File: src/rtl/mdu_pkg.sv
// Shared op codes, FSM states and op-class helpers for the multiply/divide unit.
package mdu_pkg;

    localparam logic [2:0] OP_MULT  = 3'b000;
    localparam logic [2:0] OP_MULTU = 3'b001;
    localparam logic [2:0] OP_DIV   = 3'b010;
    localparam logic [2:0] OP_DIVU  = 3'b011;
    localparam logic [2:0] OP_MTHI  = 3'b100;
    localparam logic [2:0] OP_MTLO  = 3'b101;

    typedef enum logic [1:0] {
        S_IDLE,
        S_MUL,
        S_DIV,
        S_FIX
    } mdu_state_e;

    function automatic logic op_is_mul(input logic [2:0] op);
        return (op == OP_MULT) || (op == OP_MULTU);
    endfunction

    function automatic logic op_is_div(input logic [2:0] op);
        return (op == OP_DIV) || (op == OP_DIVU);
    endfunction

endpackage

File: src/rtl/mdu_div_iter.sv
// Restoring divider on unsigned magnitudes: one quotient bit per step, WIDTH steps per divide.
module mdu_div_iter #(
    parameter int WIDTH = 32
) (
    input  logic             clk,
    input  logic             load,
    input  logic             step,
    input  logic [WIDTH-1:0] dividend,
    input  logic [WIDTH-1:0] divisor,
    output logic [WIDTH-1:0] quo,
    output logic [WIDTH-1:0] rem
);

    logic [WIDTH-1:0] dvs;
    logic [WIDTH:0]   trial;

    // quo doubles as the dividend shift register; its MSB feeds the partial remainder
    assign trial = {rem, quo[WIDTH-1]} - {1'b0, dvs};

    always_ff @(posedge clk) begin
        if (load) begin
            rem <= '0;
            quo <= dividend;
            dvs <= divisor;
        end else if (step) begin
            if (!trial[WIDTH]) begin
                rem <= trial[WIDTH-1:0];
                quo <= {quo[WIDTH-2:0], 1'b1};
            end else begin
                rem <= {rem[WIDTH-2:0], quo[WIDTH-1]};
                quo <= {quo[WIDTH-2:0], 1'b0};
            end
        end
    end

endmodule

File: src/rtl/mdu_seq.sv
// Multi-cycle multiply/divide unit with HI/LO registers for the EX stage.
// Multiply is a registered product timed by a valid shift; divide runs on the iterative divider.
module mdu_seq
    import mdu_pkg::*;
#(
    parameter int WIDTH       = 32,
    parameter int MULT_CYCLES = 5
) (
    input  logic             clk,
    input  logic             reset,
    input  logic             start,
    input  logic [2:0]       op,
    input  logic [WIDTH-1:0] src_a,
    input  logic [WIDTH-1:0] src_b,
    output logic             busy,
    output logic             done,
    output logic [WIDTH-1:0] hi,
    output logic [WIDTH-1:0] lo
);

    localparam int CNT_MAX = (WIDTH > MULT_CYCLES) ? WIDTH : MULT_CYCLES;
    localparam int CNT_W   = $clog2(CNT_MAX) + 1;
    localparam logic [CNT_W-1:0] CNT_ONE = {{(CNT_W-1){1'b0}}, 1'b1};
    localparam logic [WIDTH-1:0] ONE     = {{(WIDTH-1){1'b0}}, 1'b1};

    mdu_state_e             state, state_nxt;
    logic [CNT_W-1:0]       cnt, cnt_nxt;
    logic [MULT_CYCLES-1:0] mvld;

    logic mul_go, div_load, div_step, wr_mul, wr_div, mt_hi, mt_lo;
    logic div_sgn, a_neg, b_neg;

    logic [2*WIDTH-1:0] prod_p0;
    logic [WIDTH-1:0]   a_p0;
    logic               qneg_p0, rneg_p0, bzero_p0;
    logic [WIDTH-1:0]   div_quo, div_rem;

    function automatic logic [WIDTH-1:0] mag(input logic [WIDTH-1:0] v, input logic neg);
        return neg ? (~v + ONE) : v;
    endfunction

    // Operands are extended to 2*WIDTH, so the low half of the product is exact for both forms
    function automatic logic [2*WIDTH-1:0] mul_product(input logic [WIDTH-1:0] a,
                                                       input logic [WIDTH-1:0] b,
                                                       input logic sgn);
        logic signed [2*WIDTH-1:0] ae, be, p;
        ae = {{WIDTH{sgn & a[WIDTH-1]}}, a};
        be = {{WIDTH{sgn & b[WIDTH-1]}}, b};
        p  = ae * be;
        return p;
    endfunction

    function automatic logic [2*WIDTH-1:0] div_result(input logic [WIDTH-1:0] q,
                                                      input logic [WIDTH-1:0] r,
                                                      input logic [WIDTH-1:0] a_raw,
                                                      input logic qneg,
                                                      input logic rneg,
                                                      input logic bzero);
        if (bzero)
            return {a_raw, {WIDTH{1'b1}}};
        return {mag(r, rneg), mag(q, qneg)};
    endfunction

    assign div_sgn = (op == OP_DIV);
    assign a_neg   = div_sgn & src_a[WIDTH-1];
    assign b_neg   = div_sgn & src_b[WIDTH-1];
    assign busy    = (state != S_IDLE);

    always_comb begin
        state_nxt = state;
        cnt_nxt   = cnt;
        done      = 1'b0;
        mul_go    = 1'b0;
        div_load  = 1'b0;
        div_step  = 1'b0;
        wr_mul    = 1'b0;
        wr_div    = 1'b0;
        mt_hi     = 1'b0;
        mt_lo     = 1'b0;
        case (state)
            S_IDLE: begin
                if (start) begin
                    if (op_is_mul(op)) begin
                        state_nxt = S_MUL;
                        cnt_nxt   = CNT_W'(MULT_CYCLES - 1);
                        mul_go    = 1'b1;
                    end else if (op_is_div(op)) begin
                        state_nxt = S_DIV;
                        cnt_nxt   = CNT_W'(WIDTH - 1);
                        div_load  = 1'b1;
                    end else if (op == OP_MTHI) begin
                        mt_hi = 1'b1;
                    end else if (op == OP_MTLO) begin
                        mt_lo = 1'b1;
                    end
                end
            end
            S_MUL: begin
                cnt_nxt = cnt - CNT_ONE;
                if (mvld[MULT_CYCLES-1]) begin
                    done      = 1'b1;
                    wr_mul    = 1'b1;
                    cnt_nxt   = '0;
                    state_nxt = S_IDLE;
                end
            end
            S_DIV: begin
                div_step = 1'b1;
                cnt_nxt  = cnt - CNT_ONE;
                if (cnt == '0) begin
                    cnt_nxt   = '0;
                    state_nxt = S_FIX;
                end
            end
            S_FIX: begin
                done      = 1'b1;
                wr_div    = 1'b1;
                state_nxt = S_IDLE;
            end
            default: state_nxt = S_IDLE;
        endcase
    end

    always_ff @(posedge clk) begin
        if (reset) begin
            state <= S_IDLE;
            cnt   <= '0;
            mvld  <= '0;
        end else begin
            state   <= state_nxt;
            cnt     <= cnt_nxt;
            mvld[0] <= mul_go;
            for (int i = 1; i < MULT_CYCLES; i++)
                mvld[i] <= mvld[i-1];
        end
    end

    // ---- p0: operands captured on issue ----
    always_ff @(posedge clk) begin
        if (mul_go)
            prod_p0 <= mul_product(src_a, src_b, op == OP_MULT);
        if (div_load) begin
            a_p0      <= src_a;
            qneg_p0   <= a_neg ^ b_neg;
            rneg_p0   <= a_neg;
            bzero_p0  <= (src_b == '0);
        end
    end

    mdu_div_iter #(.WIDTH(WIDTH)) u_div (
        .clk      (clk),
        .load     (div_load),
        .step     (div_step),
        .dividend (mag(src_a, a_neg)),
        .divisor  (mag(src_b, b_neg)),
        .quo      (div_quo),
        .rem      (div_rem)
    );

    // ---- HI/LO architectural state ----
    always_ff @(posedge clk) begin
        if (reset) begin
            hi <= '0;
            lo <= '0;
        end else if (wr_mul) begin
            {hi, lo} <= prod_p0;
        end else if (wr_div) begin
            {hi, lo} <= div_result(div_quo, div_rem, a_p0, qneg_p0, rneg_p0, bzero_p0);
        end else if (mt_hi) begin
            hi <= src_a;
        end else if (mt_lo) begin
            lo <= src_a;
        end
    end

endmodule

File: config.mk
export PLATFORM = asap7
export DESIGN_NAME = mdu_seq
export DESIGN_NICKNAME = d
export VERILOG_FILES = /design/src/rtl/mdu_pkg.sv /design/src/rtl/mdu_div_iter.sv /design/src/rtl/mdu_seq.sv
export SDC_FILE = /design/constraint.sdc
export NUM_CORES = 2
export LEC_CHECK = 0
export BUFFER_PORTS_ARGS = -buffer_cell BUFx2_ASAP7_75t_R
export CAP_MARGIN = 20
export CORE_MARGIN = 1.2
export CORE_UTILIZATION = 53
export CORNER = BC
export CTS_BUF_LIST = BUFx8_ASAP7_75t_R
export CTS_CLUSTER_DIAMETER = 50
export DETAILED_ROUTE_END_ITERATION = 12
export GPL_ROUTABILITY_DRIVEN = 0
export PLACE_DENSITY_LB_ADDON = 0.3
export SYNTH_ARGS = -nofsm -noshare
export SYNTH_HDL_FRONTEND = slang
export SYNTH_SLANG_ARGS = --single-unit
File: constraint.sdc
# times in ps, capacitances in fF
create_clock -name clk -period 1105 [get_ports clk]
set_clock_uncertainty 5 [all_clocks]
set_input_delay 221 -clock clk [delete_from_list [all_inputs] [get_ports clk]]
set_output_delay 221 -clock clk [all_outputs]
set_load 5 [all_outputs]
==> results.toml <==
[sta]
rsz0062_at_grt = "no"
setup_tns_ps = 0
fmax_mhz = 973.0
tightest_slew_ps = 251.5
max_slew_margin_pct = 21.41
final_hold_viol_count = 0
slew_violations = 0
final.period_utilization_pct = 93.01
finalSetupViolations = 0
fin_crit_ps = 1028
holdWs_ps = 26.08

[route]
wl_m4_um = 3652
drt_iter0_markers = 1600
vias_per_cell = 7.664
routedLengthm2_um = 6473
route.detailed.drc = 0
drt_first_pass_iters = 5
drt-total-wl_um = 21260
route.vias.total = 57720
wl_m3_um = 10530
postRouteAntennaNets = 0
routedWlPerCell_um = 2.823

[critical_path]
crit_type = "input port to flip-flop"
cp-end-kind = "flip-flop"
crit_required_ps = 1158
crit_fanout = 21
critPathLaunchType = "input port"
r2r_end = "u_div.rem[23]$_SDFFE_PP0P_"
r2r_start = "u_div.rem[0]$_SDFFE_PP0P_"
cp.arrival_ps = 1081
rrSetupSlack_ps = 576
reg2regPathDepth = 14

[die]
ios = 136
floorplan.initialDensity_pct = 53.27
core_um2 = 1495
dieHeight_um = 41.16
die_area_um2 = 1694
row_count = 143
die_w_um = 41.16

[synthesis]
synthTopCellsByCount = "1,970 x INVx1, 1,071 x AND2x2, 1,024 x FAx1"
synth-seq-cells = 272
synth_top_area_cell = "FAx1"
synth_area_um2 = 796.3
synth-seq-area-share_pct = 9.960
yosysUniqueCellTypes = 41
syn_nets = 8381
async_flop_share_pct = 0
syn_avg_cell_area_um2 = 0.1093
synth_cells = 7287
ys_warn_count = 1
synthFlopType = "DFFHQNx1"
synthMostInstantiatedCell = "INVx1"
yosys.area.top_type_share_pct = 26.25
synth.area.top_cells = "FAx1 26%, AND2x2 12%, INVx1 11%, DFFHQNx1 10%, XNOR2x2 8.8%"

[clock_network]
numCtsBuffers = 30
htreeDepth = 1
cts_root_buf = "BUFx8"
clk_pin_slew_ps = 14
postCtsHoldBufs = 0
cts.repair_timing.setup_buffer_count = 0
cts_tree = "built"
clk_latency_ps = 70
cts_buffer_depth = 3
cts_resized = 0
numClockSinks = 272

[final_layout]
regArea_um2 = 79.32
nNetsFinal = 8244
syn2layout_area_growth_pct = 1.126
multi_input_area_um2 = 600.3
nFillCells = 7973
drive_gt1_share_pct = 36.72
antenna_cells = 0

[global_routing]
grt_first_pass_wirelength_um = 31680
grt-ovfl-total = 0
grt_max_degree = 63
grtUsageTotal_pct = 15.04
grt_pass1_vias = 53500

[place]
portBuffers = 135
dpl.hpwl_um = 16870

[worst_hold_path]
hold_start = "mvld[1]$_SDFF_PP0_"
hold_end = "mvld[2]$_SDFF_PP0_"
whs_path_depth = 1
hp-class = "flip-flop to flip-flop"

[run_status]
status = "completed"

[flow_run]
maxCapViolations = 0
## placed cells by master (no fill, tap or decap), types with 7 or more instances in the layout
master    Yosys  layout
OA211x2     107     107
OR3x1       109     109
OR2x2       154     154
NOR2x1      209     209
AND4x1       23      23
AND2x2     1071    1071
BUFx3         2      98
MAJx2       174     174
INVx1      1970    1974
XNOR2x2     437     437
OAI22x1      19      19
AOI21x1      44      44
AND5x1       10      10
AO221x1      63      63
FAx1       1024    1024
AND3x1      105     105
AO22x1       12      12
AO21x1      237     237
AO211x2       7       7
AO32x1       38      38
XOR2x2      162     162
OAI21x1      52      52
AOI211x1     59      59
BUFx8         0      41
DFFHQNx1    272     272
BUFx2       416     135
OA21x2      204     204
OR4x1        15      15
BUFx6f        0      15
NAND2x1     254     252
## flip-flops by register name, summed over array words and instances, names as in the netlist
register / cells
prod_p0: 64
a_p0: 32
hi: 32
lo: 32
u_div.dvs: 32
u_div.quo: 32
u_div.rem: 32
cnt: 6
mvld: 5
state: 2
bzero_p0: 1
qneg_p0: 1
rneg_p0: 1
## worst max-delay path, cell delays in order
cell	delay, ps
BUFx2	12
BUFx3	31
NOR2x1	42
AND3x1	29
MAJx2	23
NAND2x1	12
FAx1	42
OA21x2	28
AOI21x1	17
XOR2x2	53
XNOR2x2	38
INVx1	32
BUFx3	40
FAx1	52
INVx1	13
FAx1	31
INVx1	15
FAx1	32
INVx1	14
FAx1	111
XOR2x2	48
AND2x2	18
NAND2x1	10
OR3x1	24
OR2x2	17
OA21x2	16
XNOR2x2	20
AO21x1	13
## worst max path at each step
stage	cells past startpoint	slack, ps	to	startpoint
after floorplan	31	82	prod_p0[59]$_DFFE_PP_	op[0]
after global placement	28	30	prod_p0[62]$_DFFE_PP_	op[1]
after detailed placement	28	21	prod_p0[62]$_DFFE_PP_	op[1]
after CTS	28	96	prod_p0[62]$_DFFE_PP_	op[1]
after global routing	28	59	prod_p0[62]$_DFFE_PP_	op[1]
final	28	77	prod_p0[62]$_DFFE_PP_	op[1]
## layout make-up
cell class,count,share of cell area [%]
inverter,1972,10.71
clock buffer,41,0.8908
tap,358,1.296
timing repair buffer,249,2.584
clock inverter,14,0.1159
sequential,272,9.849
multi-input combinational,4625,74.55
## per-stage QoR
stage	setup slack (ps)	cell area (µm²)	utilization, %	std cells
3_3_place_gp	29.61	796.5	53.28	7472
4_1_cts	96.43	805.3	53.87	7531
6_report	77.29	805.3	53.87	7531
2_1_floorplan	81.84	796.3	-	7287
3_5_place_dp	21.42	797.2	53.33	7476
5_1_grt	59.32	805.3	53.87	7531
## metal layers
layer | vias up | track usage, % | share of wire (%)
M2 | 33360 | 34.50 | 30
M6 | 0 | 0 | 0.038
M4 | 405 | 4.743 | 17
M5 | 10 | 2.593 | 2.8
M7 | - | 0 | 0
M3 | 4944 | 31.39 | 50
M1 | 19000 | - | -
## kinds of logic after synthesis
group           after synthesis  share of synthesized area [%]
fa+ha+maj                  1198                          29.12
simple gates               1964                          21.78
compound gates              861                          12.35
xor+xnor                    602                          12.13
buf+inv                    2390                          14.67
flops                       272                          9.960
Power is not shown: default switching activity piles up to over one toggle a cycle in this logic, so the estimate is an artifact.
